`config.mk`:
```
export PLATFORM = ihp-sg13g2
export DESIGN_NAME = note_sequencer
export DESIGN_NICKNAME = d
export VERILOG_FILES = /design/src/rtl/note_sequencer.sv
export SDC_FILE = /design/constraint.sdc
export NUM_CORES = 1
export LEC_CHECK = 0
export ABC_AREA = 1
export ABC_CLOCK_PERIOD_IN_PS = 1830
export BUFFER_PORTS_ARGS = -buffer_cell sg13g2_buf_4
export CORE_MARGIN = 25
export CORE_UTILIZATION = 54
export CTS_CLUSTER_SIZE = 8
export DETAILED_ROUTE_END_ITERATION = 16
export PLACE_DENSITY = 0.89
export SLEW_MARGIN = 20
export SYNTH_ARGS = -nofsm -noshare
export SYNTH_HDL_FRONTEND = slang
export SYNTH_SLANG_ARGS = --single-unit
```
`constraint.sdc`:
```
create_clock -name clk_i -period 1.83 [get_ports clk_i]
set_input_delay 0.2745 -clock clk_i [delete_from_list [all_inputs] [get_ports clk_i]]
set_output_delay 0.2745 -clock clk_i [all_outputs]
set_load 0.05 [all_outputs]
```
`src/rtl/note_sequencer.sv`:
```
// note_sequencer: keypad pattern recorder and fixed-tempo player.
// Define NOTE_SEQUENCER_LOOP_EN to loop playback forever instead of returning to IDLE.
module note_sequencer #(
   parameter int DEPTH  = 16,
   parameter int TICK_W = 24
) (
   input  logic                     clk_i,
   input  logic                     rst_ni,
   input  logic                     key_valid_i,
   input  logic [3:0]               key_value_i,
   input  logic                     rec_start_i,
   input  logic                     play_start_i,
   input  logic                     stop_i,
   input  logic [TICK_W-1:0]        step_ticks_i,
   output logic [3:0]               note_o,
   output logic                     note_valid_o,
   output logic                     step_o,
   output logic [1:0]               state_o,
   output logic [$clog2(DEPTH):0]   count_o,
   output logic                     full_o
);
   localparam int AW = $clog2(DEPTH);
   localparam int CW = AW + 1;
   typedef enum logic [1:0] {IDLE = 2'd0, RECORD = 2'd1, PLAY = 2'd2} state_t;
   state_t            state;
   logic [3:0]        mem [DEPTH];
   logic [AW-1:0]     idx, nxt_idx;
   logic [TICK_W-1:0] tick, first_tick;
   logic              wr_en, can_play, last;
   assign state_o    = state;
   assign wr_en      = state == RECORD && key_valid_i && !full_o && !stop_i && !rec_start_i;
   assign can_play   = (state == IDLE || state == PLAY) && count_o != '0;
   assign nxt_idx    = idx + AW'(1);
   assign last       = count_o == {1'b0, idx} + CW'(1);
   // a zero step length behaves as one cycle per note
   assign first_tick = (step_ticks_i == '0) ? '0 : step_ticks_i - TICK_W'(1);
   always_ff @(posedge clk_i)
      if (wr_en) mem[count_o[AW-1:0]] <= key_value_i;
   always_ff @(posedge clk_i or negedge rst_ni)
      if (!rst_ni) begin
         state        <= IDLE;
         note_o       <= '0;
         note_valid_o <= 1'b0;
         step_o       <= 1'b0;
         count_o      <= '0;
         full_o       <= 1'b0;
         idx          <= '0;
         tick         <= '0;
      end else if (stop_i) begin
         state        <= IDLE;
         note_valid_o <= 1'b0;
         step_o       <= 1'b0;
      end else if (rec_start_i) begin
         state        <= RECORD;
         count_o      <= '0;
         full_o       <= 1'b0;
         note_valid_o <= 1'b0;
         step_o       <= 1'b0;
      end else if (play_start_i && can_play) begin
         state        <= PLAY;
         idx          <= '0;
         tick         <= first_tick;
         note_o       <= mem[0];
         note_valid_o <= 1'b1;
         step_o       <= 1'b1;
      end else if (state == RECORD) begin
         if (wr_en) begin
            count_o <= count_o + CW'(1);
            full_o  <= count_o == CW'(DEPTH - 1);
            note_o  <= key_value_i;
         end
      end else if (state == PLAY) begin
         if (tick != '0) begin
            tick   <= tick - TICK_W'(1);
            step_o <= 1'b0;
         end else begin
`ifdef NOTE_SEQUENCER_LOOP_EN
            idx    <= last ? '0 : nxt_idx;
            note_o <= last ? mem[0] : mem[nxt_idx];
            tick   <= first_tick;
            step_o <= 1'b1;
`else
            idx          <= nxt_idx;
            note_o       <= last ? note_o : mem[nxt_idx];
            tick         <= first_tick;
            step_o       <= !last;
            note_valid_o <= !last;
            state        <= last ? IDLE : PLAY;
`endif
         end
      end
endmodule

```
==> results.md <==
- Floorplan core area: 19000 um2
- Mean area per synthesized cell: about 15 um2
- Number of placement rows: 36
- Slew headroom: 86.4%
- Total Power: 7370 uW
- Number of maximum-capacitance constraint violations: 0
- Fill cell total of the finished layout: 901
- Storage cell area: around 5100 um2
- Final routed wirelength across all metal layers: roughly 22000 um
- Initial standard-cell utilization of the core: 56.1%
- Post-DR wirelength/cell: 23.9 um
- Net count, final: slightly above 900
- Cell variety after synth: 29
- Remaining antenna violation count: 0
- Final setup margin: 0.0497 ns
- Failing checks: max-fanout violations
- CTS H-Tree Depth: 4
- DRC violation count after routing: 0
- Shortest period the worst path allows: roughly 1.8 ns
- Synth warn: 1
- Fraction of layout instances using a drive strength above 1: around 17%
- Number of port buffers: 47
- Worst-path clk slew: 0.03 ns
- Startpoint class of the critical path: register
- Reg2Reg Depth: 13
- Violation count after the first detailed-route iteration: 373
- Overflow left after global routing: 0
- Slew of the pin with the lowest slew margin: 0.342 ns
- Largest fanout on the critical path: 6
- Vias per cell: 6.02
- Die Footprint: 36300 um2
- Number of global-route vias before repair: 5168
- Cell count after synthesis: approximately 730
- Number of cells on the worst hold path: 3
- Summed instance area of the synthesized netlist: 10700 um2
- Clock Path Buffers: 2
- Clock buffer count from CTS: 17
- Number of well-tap cells placed: 0
- Leakage: 0.465 uW
- Maximum clock frequency: around 560 MHz
- Kind of capture point of the worst setup path: register
- Flip-flop and latch count after synthesis: 105
- Diode insertion count for antenna repair: 0
- Total via count after detailed routing: 5428
- Global routing usage summed across all routing layers: 7.92%
- Area overhead of the layout relative to synthesis: 21.3%
- Final clock period utilization by the worst path: 97.3%
- GP Congestion: 0.531
- Total clock sinks: between 100 and 150
- Run status: finished, violations left
- Seq/Total Area, Yosys: 48.3%
- Die X-Extent: 191 um
- Maximum number of pins on one net before global-route repair: 17
- Worst Clk Skew: between 0.009 and 0.01 ns
- Critical path class: register to register
- Post-placement worst setup slack: -0.130 ns
- Required time of the worst setup path: 2.01 ns
- Root buffer cell: sg13g2_buf_8
- Count of pins on the block boundary: 48
- Setup TNS: 0 ns
- Worst min-delay path category: input port to register
- Footprint of the multi-input gates: 4920 um2
- Clock insertion delay at the later pin of the skew report: 0.30 ns
- Initial antenna violation count: 0
- Clock tree from TritonCTS: built
- First-pass detailed-route iteration total: 4
- First-pass GRT wire length: between 30000 and 40000 um
- Arrival time at the worst endpoint: 1.96 ns
- Final setup vio count: 0
- Number of max-slew violations in the final report: 0
- Count of endpoints failing hold in the final timing report: 0
- Share of the core filled with cells: about two thirds
- Pins over their fanout limit: 1
- Pwr per Cell Area: 570 nW/um2
- Unrepaired setup endpoints after global routing: yes
- Die outline height: 191 um
- CTS Hold Buffers Added: 0
- HPWL after detailed placement: 16600 um
- Peak VDD IR: 8.56 mV
==> per-layer routing <==
layer / global-route usage, % / wire (um) / vias to the layer above
Metal1: - / - / 2776
Metal2: 20.7 / 11600 / 2440
Metal3: 11.7 / 8680 / 212
Metal4: 0.282 / 1260 / 0
Metal5: 0 / 0 / -
==> per-stage QoR <==
step	hold slack (ns)	instances	area, um2
2_1_floorplan	0.268	794	11100
3_3_place_gp	0.277	865	11900
3_5_place_dp	0.283	865	11900
4_1_cts	0.159	890	12700
5_1_grt	0.142	901	12900
6_report	0.172	901	12900
==> cell usage after synthesis <==
master,instances,share of area (%)
sg13g2_nand2_2,24,2.5
sg13g2_a21oi_2,20,2.7
sg13g2_nor2_1,91,6.2
sg13g2_buf_2,1,0.085
sg13g2_or3_1,1,0.12
sg13g2_nand4_1,6,0.61
sg13g2_a21o_1,1,0.12
sg13g2_nand2b_1,13,1.1
sg13g2_buf_4,1,0.14
sg13g2_nand2_1,149,10
sg13g2_nor2_2,5,0.51
sg13g2_o21ai_1,79,6.7
sg13g2_dfrbpq_1,105,48
sg13g2_tiehi,1,0.068
sg13g2_buf_8,2,0.44
sg13g2_buf_16,2,0.85
sg13g2_buf_1,24,1.6
sg13g2_xor2_1,3,0.41
sg13g2_a21oi_1,30,2.6
sg13g2_nor3_2,5,0.77
sg13g2_a22oi_1,35,3.6
sg13g2_nand3b_1,1,0.12
sg13g2_nor2b_1,3,0.26
sg13g2_xnor2_1,16,2.2
sg13g2_nor2b_2,1,0.12
sg13g2_mux2_1,4,0.68
sg13g2_nor3_1,7,0.60
sg13g2_inv_1,59,3.0
sg13g2_nand3_1,42,3.6
==> cell usage in the layout (no fill, tap or decap), types with 35 or more instances in the layout <==
cell / n
sg13g2_nand3_1: 42
sg13g2_inv_1: 66
sg13g2_tiehi: 64
sg13g2_nor2_1: 91
sg13g2_dfrbpq_1: 103
sg13g2_o21ai_1: 79
sg13g2_buf_1: 50
sg13g2_a22oi_1: 35
sg13g2_nand2_2: 37
sg13g2_buf_4: 47
sg13g2_nand2_1: 136
==> timing repair <==
action	4_1_cts	5_1_grt
pin swaps	1	7
hold endpoints to repair	0	0
endpoints found under the setup margin	4	29
setup buffers	1	11
gates resized for setup	0	25
==> sequential cells by signal, summed over array words and instances, names as in the netlist <==
signal and count:
count_o 5, idx 4, tick 24, note_o 4, note_valid_o 1, step_o 1, full_o 1, state_o 1
mem 64
==> cell type report <==
type                       instances  share of cell area, %
multi-input combinational        536                   38.0
clock inverter                     7                  0.295
tie                               64                   3.59
timing repair buffer             113                   9.99
inverter                          59                   2.48
clock buffer                      17                   5.80
sequential                       105                   39.8
==> cell families after synthesis <==
| family | synth area share (%) |
|---|---|
| compound gates | 15.7 |
| xor+xnor | 2.59 |
| flops | 48.3 |
| simple gates | 26.6 |
| buf+inv | 6.16 |
| other cells | 0.0681 |
| mux | 0.681 |
==> worst max-delay path: stages, from the launching register on <==
cell and delay [ns]:
sg13g2_dfrbpq_2 0.19, sg13g2_nor2_2 0.07, sg13g2_nand4_1 0.18, sg13g2_nor3_2 0.15
sg13g2_nand4_1 0.12, sg13g2_buf_2 0.11, sg13g2_nor3_2 0.12, sg13g2_nand3_1 0.13
sg13g2_nand2_2 0.06, sg13g2_nor2b_2 0.22, sg13g2_buf_1 0.13, sg13g2_buf_2 0.08
sg13g2_nand2_2 0.05, sg13g2_a21oi_2 0.06
==> power breakdown <==
part / switching, uW / total (uW) / internal (uW)
Sequential: 219 / 3870 / 3650
Clock: 670 / 1990 / 1320
Combinational: 899 / 1510 / 612
Total: 1790 / 7370 / 5580
==> final timing paths <==
check / slack [ns] / from / to
hold / removal: 0.17 / step_ticks_i[23] / tick[23]
setup / recovery: 0.05 / tick[1] / tick[21]
hold reg to reg: 0.29 / mem[12][3] / mem[12][3]
min in group asynchronous: 0.19 / rst_ni / tick[6]
max in group asynchronous: 1.16 / rst_ni / tick[3]
setup reg to reg: 0.05 / tick[1] / tick[21]
Note: power is estimated with default switching activity, not from simulation.
